## src/rtl/pueo_rescale_coeff_loader.sv

```systemverilog
// Writer-side sequencer for the rescaler coefficient chain: holds a per-lane table,
// shifts it into the B1 cascade on commit, then issues a single update strobe.
module pueo_rescale_coeff_loader #(
  parameter int NSAMP         = 8,
  parameter int CBITS         = 18,
  parameter int DEFAULT_COEFF = 17476,
  parameter int USE_SYNC      = 0
) (
  input  logic                     clk,
  input  logic                     rst,
  input  logic                     lane_wr_i,
  input  logic [$clog2(NSAMP)-1:0] lane_addr_i,
  input  logic [CBITS-1:0]         lane_dat_i,
  input  logic                     commit_i,
  input  logic                     sync_i,
  output logic                     busy_o,
  output logic                     done_o,
  output logic                     coeff_wr_o,
  output logic                     coeff_update_o,
  output logic [CBITS-1:0]         coeff_dat_o
);
  localparam int AW = $clog2(NSAMP);
  localparam logic [AW-1:0] LAST = AW'(NSAMP - 1);

  typedef enum logic [1:0] {IDLE, SHIFT, WAIT_SYNC, UPDATE} state_t;

  state_t                      state, state_nx;
  logic [AW-1:0]               k, k_nx;
  logic [NSAMP-1:0][CBITS-1:0] tbl;
  logic                        addr_ok;
  logic                        busy_nx, done_nx, wr_nx, upd_nx;
  logic [CBITS-1:0]            dat_nx;

  // Power-of-two lane counts cover the whole address space, so no range check is needed.
  generate
    if (NSAMP == (1 << AW)) begin : g_full
      assign addr_ok = 1'b1;
    end else begin : g_part
      assign addr_ok = ({{(32-AW){1'b0}}, lane_addr_i} < 32'(NSAMP));
    end
  endgenerate

  // Table is frozen whenever a sequence is running.
  always_ff @(posedge clk or posedge rst) begin
    if (rst)
      tbl <= {NSAMP{CBITS'(DEFAULT_COEFF)}};
    else if (lane_wr_i && state == IDLE && addr_ok)
      tbl[lane_addr_i] <= lane_dat_i;
  end

  always_ff @(posedge clk or posedge rst) begin
    if (rst) begin
      state          <= IDLE;
      k              <= '0;
      busy_o         <= 1'b0;
      done_o         <= 1'b0;
      coeff_wr_o     <= 1'b0;
      coeff_update_o <= 1'b0;
      coeff_dat_o    <= '0;
    end else begin
      state          <= state_nx;
      k              <= k_nx;
      busy_o         <= busy_nx;
      done_o         <= done_nx;
      coeff_wr_o     <= wr_nx;
      coeff_update_o <= upd_nx;
      coeff_dat_o    <= dat_nx;
    end
  end

  // Data trails each wr strobe by one cycle, matching the rescaler's internal register.
  always_comb begin
    state_nx = state;
    k_nx     = k;
    wr_nx    = 1'b0;
    upd_nx   = 1'b0;
    done_nx  = 1'b0;
    dat_nx   = '0;
    case (state)
      IDLE: begin
        if (commit_i) begin
          state_nx = SHIFT;
          k_nx     = '0;
          wr_nx    = 1'b1;
        end
      end
      SHIFT: begin
        dat_nx = tbl[LAST - k];
        if (k == LAST) begin
          if (USE_SYNC != 0) begin
            state_nx = WAIT_SYNC;
          end else begin
            state_nx = UPDATE;
            upd_nx   = 1'b1;
          end
        end else begin
          k_nx  = k + 1'b1;
          wr_nx = 1'b1;
        end
      end
      WAIT_SYNC: begin
        dat_nx = coeff_dat_o;
        if (sync_i) begin
          state_nx = UPDATE;
          upd_nx   = 1'b1;
        end
      end
      UPDATE: begin
        state_nx = IDLE;
        done_nx  = 1'b1;
      end
      default: state_nx = IDLE;
    endcase
    busy_nx = (state_nx != IDLE);
  end
endmodule

```

## config.mk

```make
export PLATFORM = asap7
export DESIGN_NAME = pueo_rescale_coeff_loader
export DESIGN_NICKNAME = d
export VERILOG_FILES = /design/src/rtl/pueo_rescale_coeff_loader.sv
export SDC_FILE = /design/constraint.sdc
export NUM_CORES = 1
export LEC_CHECK = 0
export CAP_MARGIN = 20
export CORE_ASPECT_RATIO = 2
export CORE_UTILIZATION = 63
export CORNER = WC
export CTS_CLUSTER_DIAMETER = 5
export DETAILED_ROUTE_END_ITERATION = 6
export DONT_BUFFER_PORTS = 1
export HOLD_SLACK_MARGIN = 2.0
export PLACE_DENSITY = 0.9
export SLEW_MARGIN = 20
export SYNTH_ARGS = -nofsm -noshare
export SYNTH_HDL_FRONTEND = slang
export SYNTH_SLANG_ARGS = --single-unit
```

## constraint.sdc

```tcl
# times in ps, capacitances in fF
create_clock -name clk -period 1520 [get_ports clk]
set_input_delay 0 -clock clk [delete_from_list [all_inputs] [get_ports clk]]
set_output_delay 0 -clock clk [all_outputs]
set_load 1 [all_outputs]
```

==> results.json, run 1 <==
{
  "ctsRootBufferMaster": "BUFx4",
  "total_power_w": 0.000537,
  "fp.coreArea_sq_um": 196,
  "cp.arrival_ps": 723,
  "die_area_sq_um": 263,
  "fmaxAchievable_ghz": 1.59,
  "drc_errors": 0,
  "port_buffers": 0,
  "syn_inst": 840,
  "fp.dieW_um": 12.0,
  "status": "complete, no violations",
  "crit_buf_inv": 2,
  "crit_path_max_fanout": 22,
  "drive_above_1_share_pct": 38.5,
  "drtPass1Iterations": 4,
  "gp_congestion": 0.551,
  "syn_area_per_cell_sq_um": 0.149,
  "drv_slew": 0,
  "use_m3_pct": 29.3,
  "row_count": 73,
  "grt-ovfl-total": 0,
  "ys_seq_area_share_pct": 51.6,
  "grt_max_degree": 79,
  "postRouteAntennaNets": 0,
  "seq_power_share_pct": 41.2,
  "wl_per_cell_um": 2.12,
  "cts_sinks": 171,
  "period_share_pct": 41.4,
  "die_h_um": 22.0,
  "synth.distinct_cells": 24,
  "path_clk_slew_ps": 25,
  "critical-path-top-delay-family": "simple AND/OR/NAND/NOR gates",
  "p_comb_share_pct": 42.5,
  "grtUsagem2_pct": 26.2,
  "antenna_cells": 0,
  "synth_commonest_cells": "185 x NAND2x1, 171 x DFFASRHQNx1, 149 x OA21x2",
  "synth.area.top_cells": "DFFASRHQNx1 52%, NAND2x1 13%, OA21x2 12%",
  "vias": 8846,
  "tritoncts": "done",
  "slew-limit-headroom_pct": 26.2,
  "synth_top_area_cell": "DFFASRHQNx1",
  "cts_htree_levels": 4,
  "use_m4_pct": 3.40,
  "grt_pass1_wl_um": 4240,
  "hold_path_class": "input port to async pin",
  "critPathMostFrequentCell": "BUFx2",
  "fin_nets": 1157,
  "area_delta_synth_final_pct": 18.9,
  "ys_warn_count": 1,
  "track_usage_pct": 12.7,
  "synth-seq-cells": 171,
  "netSwitchingFraction_pct": 32.6,
  "synth_flop_cell": "DFFASRHQNx1",
  "cts_buffers": 17,
  "first_global_vias": 8034,
  "critPathRequiredTime_ps": 1614,
  "cts.path.max_buffers": 2,
  "wirelength_um": 2730,
  "tightest_slew_ps": 236,
  "cpMaxStageDelayCell": "DFFASRHQNx1",
  "crit_type": "flip-flop to flip-flop",
  "power_density_nw_per_um2": 3600,
  "clock_power_share_pct": 16.3,
  "clock_latency_ps": 127,
  "synth_top_area_share_pct": 51.6,
  "startpoint_type": "flip-flop",
  "critPathMaxStageDelay_ps": 155,
  "yosysMostFrequentCell": "NAND2x1",
  "p_int_w": 0.000360,
  "crit_path_end_kind": "flip-flop",
  "drt-vias-per-instance": 6.86,
  "tns_ps": 0,
  "postCtsSetupBuffers": 0,
  "hold_buffers": 150,
  "p_leak_nw": 1390,
  "maxCapViolCount": 0,
  "path_cells": "NAND3x1, OR4x1, BUFx2, OA21x2, BUFx2",
  "async_reset_ff_share_pct": 100,
  "vdd_drop_max_v": 0.00184,
  "layout_min_cycle_time_ps": 629,
  "fin_util_pct": 76.2,
  "hpwl_um": 1580,
  "first_iter_violations": 235,
  "hold_viol": 0,
  "setup_viol": 0,
  "p_switching_w": 0.000175,
  "busiest_layer": "M3",
  "fin_skew_ps": 7.33,
  "syn-cell-area_sq_um": 126,
  "start_util_pct": 64.1,
  "rsz0062_at_grt": "no",
  "ioPinCount": 48
}
==> per-layer routing <==
metal | wire length (um) | up-vias
M7 | 0 | -
M6 | 0 | 0
M5 | 34 | 0
M4 | 365 | 32
M3 | 1560 | 701
M2 | 775 | 4920
M1 | - | 3193
==> final cells by class <==
type / instances / area [sq um]
repair buffers: 180 / 13.6
clock inverters: 8 / 0.671
tie cells: 171 / 7.48
well taps: 146 / 4.26
multi-input cells: 524 / 50.9
flip-flops and latches: 171 / 64.8
inverters: 66 / 2.96
clock buffers: 24 / 4.48
fillers: 919 / 46.6
==> cells by family (layout without fill, tap and decap cells) <==
| logic type | count (synthesis) | in the layout | synth area share (%) |
|---|---|---|---|
| compound gates | 264 | 264 | 22.3 |
| buf+inv | 144 | 278 | 7.74 |
| flops | 171 | 171 | 51.6 |
| other cells | 1 | 171 | 0.0348 |
| simple gates | 260 | 260 | 18.3 |
==> registers in the layout, summed over array words and instances, names as in the netlist <==
| name | flops |
|---|---|
| tbl | 144 |
| coeff_dat_o | 18 |
| k | 3 |
| state | 2 |
| busy_o | 1 |
| coeff_update_o | 1 |
| coeff_wr_o | 1 |
| done_o | 1 |
==> placed cells by master (no fill, tap or decap), drive strengths merged <==
cell type  instances
INV               74
AND3               1
BUF              204
AO21              40
OA21             149
OAI21              2
OR3               25
DFFASRHQN        171
AND2              40
OA211             36
OR5                2
AO32              18
TIEHI            171
NAND3              1
NAND2            185
OR4                4
NOR2               2
OA22               1
AOI22             18
==> final timing paths <==
path | startpoint | end | slack [ps] | cells past startpoint
worst max register to register | state[0] | tbl[108] | 891 | 5
worst min-delay path | rst | tbl[4] | 5 | 5
min in group clk | lane_dat_i[15] | tbl[87] | 9 | 5
worst max-delay path | state[0] | tbl[108] | 891 | 5
max in group asynchronous | rst | tbl[6] | 1378 | 5
worst min register to register | tbl[62] | tbl[62] | 102 | 2
==> per-stage QoR <==
step	worst slack, ps	cell area [sq um]	hold WS (ps)	cells
6_report	891	149	4.51	1290
2_1_floorplan	396	133	8.38	1010
5_1_grt	876	149	3.24	1290
3_5_place_dp	930	132	10.1	1094
3_3_place_gp	933	132	9.64	1094
4_1_cts	897	148	2.16	1276
==> worst min-delay path: stages <==
cell	delay, ps
BUFx2	23
BUFx2	26
BUFx2	30
INVx4	16
BUFx5	80
==> power groups by stage <==
stage          logic, W  registers, W  clock network [W]
2_1_floorplan  0.000207      0.000219                  0
5_1_grt        0.000238      0.000224          0.0000909
4_1_cts        0.000224      0.000221          0.0000877
6_report       0.000228      0.000221          0.0000876
3_5_place_dp   0.000203      0.000223                  0
3_3_place_gp   0.000200      0.000222                  0
No activity file was read; power rests on OpenSTA's default activity.
==> run 2: changes to the inputs <==
--- a/config.mk
+++ b/config.mk
@@ -5,15 +5,16 @@
 export SDC_FILE = /design/constraint.sdc
 export NUM_CORES = 1
 export LEC_CHECK = 0
+export ABC_AREA = 1
 export CAP_MARGIN = 20
 export CORE_ASPECT_RATIO = 2
-export CORE_UTILIZATION = 63
+export CORE_UTILIZATION = 58
 export CORNER = WC
 export CTS_CLUSTER_DIAMETER = 5
 export DETAILED_ROUTE_END_ITERATION = 6
 export DONT_BUFFER_PORTS = 1
 export HOLD_SLACK_MARGIN = 2.0
-export PLACE_DENSITY = 0.9
+export PLACE_DENSITY = 0.88
 export SLEW_MARGIN = 20
 export SYNTH_ARGS = -nofsm -noshare
 export SYNTH_HDL_FRONTEND = slang
==> constraint.sdc (replaced) <==
# times in ps, capacitances in fF
create_clock -name clk -period 555 [get_ports clk]
set_input_delay 0 -clock clk [delete_from_list [all_inputs] [get_ports clk]]
set_output_delay 0 -clock clk [all_outputs]
set_load 1 [all_outputs]
==> results.json, run 2 <==
{
  "slew-limit-headroom_pct": 21.9,
  "drt-vias-per-instance": 7.08,
  "row_count": 82,
  "holdWs_ps": 10.9,
  "grt-ovfl-total": 0,
  "synth_top_area_cell": "DFFASRHQNx1",
  "dp_cells": 1240,
  "r2r_setup_slack_ps": 49,
  "path_cells": "BUFx2, NAND2x2, OAI21x1, AOI211x1, OAI21x1",
  "postCtsSetupBuffers": 0,
  "power_density_nw_per_um2": 9650,
  "synth_top_area_share_pct": 44.8,
  "synth.area.top_cells": "DFFASRHQNx1 45%, NAND2x1 12%, OAI21x1 10%",
  "synth_fa_ha_area_share_pct": 0,
  "p_leak_nw": 1410,
  "port_buffers": 0,
  "fp.coreArea_sq_um": 246,
  "vias": 9993,
  "critPathRequiredTime_ps": 631,
  "first_global_vias": 9410,
  "cp.arrival_ps": 582,
  "synth-seq-cells": 171,
  "hpwl_um": 2070,
  "period_share_pct": 91.2,
  "layout_common_cells": "191 x NAND2x1, 171 x DFFASRHQNx1, 171 x TIEHIx1, 152 x BUFx2, 128 x OAI21x1",
  "fillerInstances": 1103,
  "hold_viol": 0,
  "synth_comb_area_leader": "simple AND/OR/NAND/NOR gates",
  "synthSimpleGateAreaFrac_pct": 24.9,
  "ys_warn_count": 1,
  "clock_latency_ps": 115,
  "drv_slew": 0,
  "final_common_cell": "NAND2x1",
  "drtPass1Iterations": 4,
  "wl_per_cell_um": 2.35,
  "critPathMostFrequentCell": "OAI21x1",
  "cts_buffers": 17,
  "start_util_pct": 58.8,
  "die_h_um": 24.3,
  "path_clk_slew_ps": 20,
  "cts_sinks": 171,
  "wirelength_um": 3320,
  "syn-cell-area_sq_um": 145,
  "postRouteAntennaNets": 0,
  "synth-xor-area-share_pct": 0,
  "rsz0062_at_grt": "no",
  "largest-register": "tbl",
  "gp_congestion": 0.581,
  "tritoncts": "done",
  "fin_nets": 1261,
  "status": "complete, no violations",
  "grt_max_degree": 69,
  "cts_htree_levels": 4,
  "ctsRootBufferMaster": "BUFx8",
  "drc_errors": 0,
  "tns_ps": 0,
  "hold_path_class": "input port to flip-flop",
  "layout_min_cycle_time_ps": 506,
  "die_area_sq_um": 321,
  "fmaxAchievable_ghz": 1.98,
  "critPathMaxStageDelay_ps": 153,
  "rr_endpoint": "coeff_dat_o[2]",
  "startpoint_type": "flip-flop",
  "holdPathStages": 5,
  "synth.distinct_cells": 26,
  "instances_no_fill": 1412,
  "setup_viol": 0,
  "area_delta_synth_final_pct": 17.1,
  "async_reset_ff_share_pct": 100,
  "hold_buffers": 137,
  "vdd_drop_max_v": 0.00674,
  "crit_path_max_fanout": 20,
  "largest_reg_flops": 144,
  "rr_worst_depth": 5,
  "cpMaxStageDelayCell": "DFFASRHQNx1",
  "synth_flop_cell": "DFFASRHQNx1",
  "min-delay-start": "commit_i",
  "drive_above_1_share_pct": 20.6,
  "antenna_cells": 0,
  "ys_seq_area_share_pct": 44.8,
  "crit_path_end_kind": "flip-flop",
  "timing.rr.start": "k[0]",
  "first_iter_violations": 160,
  "reg_top3": "tbl x144, coeff_dat_o x18, k x3",
  "syn_inst": 965,
  "yosysMostFrequentCell": "NAND2x1",
  "crit_type": "flip-flop to flip-flop",
  "grt_pass1_wl_um": 5150,
  "min_to": "busy_o",
  "syn_area_per_cell_sq_um": 0.150,
  "maxCapViolCount": 0,
  "cts.path.max_buffers": 2,
  "fin_skew_ps": 10.6,
  "ioPinCount": 48,
  "synth_commonest_cells": "191 x NAND2x1, 171 x DFFASRHQNx1, 128 x OAI21x1",
  "track_usage_pct": 12.9,
  "fin_util_pct": 68.8,
  "synth-compound-area-share_pct": 22.7,
  "fp.dieW_um": 13.2,
  "tightest_slew_ps": 250
}
## run 2: cell families after synthesis
group / after synthesis
other: 1
AO/OA/AOI/OAI: 288
buffers and inverters: 168
flip-flops: 171
AND/OR/NAND/NOR: 337
## run 2: worst max-delay path by stage
stage                     start               to  slack (ps)  depth (start not counted)
after global placement     k[0]  coeff_dat_o[13]          68                          5
after detailed placement   k[0]   coeff_dat_o[6]          61                          5
after global routing       k[0]   coeff_dat_o[2]          38                          5
after floorplan             rst         tbl[100]         178                          1
after CTS                  k[0]   coeff_dat_o[6]          54                          5
final                      k[0]   coeff_dat_o[2]          49                          5
## run 2: worst max-delay path, delay by kind of cell (launching register included)
| family | cells | cell delay, ps |
|---|---|---|
| buf+inv | 1 | 116 |
| simple gates | 1 | 100 |
| flops | 1 | 153 |
| compound gates | 3 | 91 |
## run 2: area by class of cell
cell class                      count  area (sq um)  share of cell area (%)
Clock buffer                       21          5.96                    3.52
Multi-Input combinational cell    625          68.9                    40.6
Inverter                           84          3.85                    2.27
Tie cell                          171          7.48                    4.41
Timing Repair Buffer              165          12.7                    7.49
Clock inverter                     11          1.04                   0.611
Sequential cell                   171          64.8                    38.2
Tap cell                          164          4.78                    2.82
## run 2: report_power, final
part           leakage, nW  total, W  switching (W)  internal, W
logic                  834  0.000686       0.000397     0.000288
registers              431  0.000635       0.000112     0.000522
clock network          147  0.000314       0.000127     0.000188
## run 2: metal layers
| layer | vias to the layer above | routed length, um | track usage [%] |
|---|---|---|---|
| M1 | 3504 | - | - |
| M2 | 5630 | 903 | 25.1 |
| M6 | 0 | 0 | 0 |
| M7 | - | 0 | 0 |
| M5 | 0 | 84 | 3.22 |
| M4 | 67 | 349 | 1.75 |
| M3 | 792 | 1990 | 31.8 |
## run 2: per-stage QoR
step	power, W	setup slack [ps]	instance area, sq um
3_3_place_gp	0.00126	67.9	152
4_1_cts	0.00163	54.3	169
3_5_place_dp	0.00128	61.3	152
6_report	0.00164	48.8	170
2_1_floorplan	0.00120	178	152
5_1_grt	0.00168	37.7	170
==> run 3: changes to the inputs <==
==> constraint.sdc (replaced) <==
# times in ps, capacitances in fF
create_clock -name clk -period 460 [get_ports clk]
set_input_delay 0 -clock clk [delete_from_list [all_inputs] [get_ports clk]]
set_output_delay 0 -clock clk [all_outputs]
set_load 1 [all_outputs]
==> results.json, run 3 (synthesis gave the netlist of run 2 again) <==
{
  "status": "complete, no violations",
  "fp.coreArea_sq_um": 246,
  "path_clk_slew_ps": 19,
  "vias": 9978,
  "tns_ps": 0,
  "slew-limit-headroom_pct": 30.9,
  "fp.dieW_um": 13.2,
  "timing.rr.start": "state[1]",
  "r2r_setup_slack_ps": 8,
  "cts_htree_levels": 4,
  "holdPathStages": 4,
  "maxCapViolCount": 0,
  "rr_worst_depth": 7,
  "crit_type": "flip-flop to flip-flop",
  "vdd_drop_max_v": 0.00818,
  "cts_sinks": 171,
  "total_power_w": 0.00198,
  "reg_top3": "tbl x144, coeff_dat_o x18, k x3",
  "gp_congestion": 0.549,
  "hpwl_um": 2100,
  "drt-vias-per-instance": 6.97,
  "row_count": 82,
  "layout_common_cells": "191 x NAND2x1, 171 x DFFASRHQNx1, 171 x TIEHIx1, 170 x BUFx2, 128 x OAI21x1",
  "tightest_slew_ps": 221,
  "drive_above_1_share_pct": 21.8,
  "area_delta_synth_final_pct": 18.3,
  "die_area_sq_um": 321,
  "start_util_pct": 58.8,
  "fillerInstances": 1085,
  "critPathMostFrequentCell": "BUFx2",
  "cp.arrival_ps": 533,
  "postRouteAntennaNets": 0,
  "setup_viol": 0,
  "tritoncts": "done",
  "cpMaxStageDelayCell": "DFFASRHQNx1",
  "wirelength_um": 3340,
  "drv_slew": 0,
  "largest_reg_flops": 144,
  "critPathMaxStageDelay_ps": 113,
  "fmaxAchievable_ghz": 2.21,
  "cts.path.max_buffers": 2,
  "grt_max_degree": 69,
  "first_iter_violations": 150,
  "rr_endpoint": "tbl[81]",
  "wl_per_cell_um": 2.33,
  "power_density_nw_per_um2": 11600,
  "critPathRequiredTime_ps": 541,
  "hold_path_class": "input port to flip-flop",
  "port_buffers": 0,
  "drtPass1Iterations": 4,
  "cts_buffers": 17,
  "largest-register": "tbl",
  "fin_nets": 1282,
  "fin_skew_ps": 10.7,
  "startpoint_type": "flip-flop",
  "path_cells": "AND4x2, BUFx2, AND2x4, NAND2x1, BUFx2, NAND2x1, BUFx2",
  "hold_viol": 0,
  "ctsRootBufferMaster": "BUFx8",
  "grt_pass1_wl_um": 5190,
  "min-delay-start": "lane_addr_i[1]",
  "rsz0062_at_grt": "no",
  "min_to": "tbl[104]",
  "final_common_cell": "NAND2x1",
  "ioPinCount": 48,
  "layout_min_cycle_time_ps": 452,
  "p_leak_nw": 1450,
  "grt-ovfl-total": 0,
  "drc_errors": 0,
  "die_h_um": 24.3,
  "clock_latency_ps": 116,
  "track_usage_pct": 13.1,
  "antenna_cells": 0,
  "crit_path_end_kind": "flip-flop",
  "crit_path_max_fanout": 18,
  "period_share_pct": 98.2,
  "first_global_vias": 9343
}
[run 3: cell types whose count changed in the layout (fill, tap and decap cells not counted), sizes merged]
| cell | previous run | this run |
|---|---|---|
| BUF | 186 | 213 |
| INV | 95 | 88 |
[run 3: per-layer routing]
metal / share of wire, % / wire length [um] / GRT usage [%] / up-vias
M7: 0 / 0 / 0 / -
M6: 0 / 0 / 0 / 0
M5: 2.5 / 83 / 3.25 / 0
M4: 12 / 392 / 2.75 / 74
M3: 59 / 1960 / 31.5 / 782
M2: 27 / 898 / 25.7 / 5577
M1: - / - / - / 3545
[run 3: critical path: cells and delay by family, from the launching register on]
family / cells / cell delay (ps)
simple gates: 4 / 192
flops: 1 / 113
buf+inv: 3 / 110
[run 3: cell type report]
class / instances / area (sq um) / share of cell area (%)
Tie cell: 171 / 7.48 / 4.37
Timing Repair Buffer: 186 / 14.3 / 8.38
Clock inverter: 4 / 0.306 / 0.179
Clock buffer: 27 / 6.77 / 3.95
Tap cell: 164 / 4.78 / 2.79
Inverter: 84 / 3.85 / 2.25
Multi-Input combinational cell: 625 / 68.9 / 40.2
Sequential cell: 171 / 64.8 / 37.9
[run 3: where the power goes]
part	switching (W)	internal (W)	total, W
sequential	0.000131	0.000630	0.000761
combinational	0.000486	0.000354	0.000841
clock	0.000138	0.000243	0.000382
[run 3: worst max-delay path by stage]
stage / start / endpoint / slack [ps] / cells past startpoint
after floorplan: rst / tbl[100] / 83 / 1
final: state[1] / tbl[81] / 8 / 7
after CTS: state[0] / tbl[7] / 11 / 7
after global placement: state[0] / tbl[48] / 62 / 4
after global routing: state[1] / tbl[7] / 3 / 7
after detailed placement: k[1] / coeff_dat_o[8] / 56 / 5
[run 3: timing repair]
item	in CTS	in global routing
hold buffers	144	1
setup buffers	0	3
setup endpoints to repair	0	12
hold endpoints to repair	322	1
[run 3: through the flow]
| stage | hold slack [ps] | setup WS [ps] | area (sq um) | cells | util (%) |
|---|---|---|---|---|---|
| after floorplan | 30.9 | 82.5 | 152 | 1135 | - |
| after global placement | 7.29 | 61.8 | 153 | 1253 | 62.2 |
| after detailed placement | 2.14 | 56.2 | 153 | 1253 | 62.2 |
| after CTS | 3.21 | 11.3 | 171 | 1428 | 69.4 |
| after global routing | 7.23 | 2.63 | 171 | 1432 | 69.5 |
| final | 6.39 | 8.21 | 171 | 1432 | 69.5 |
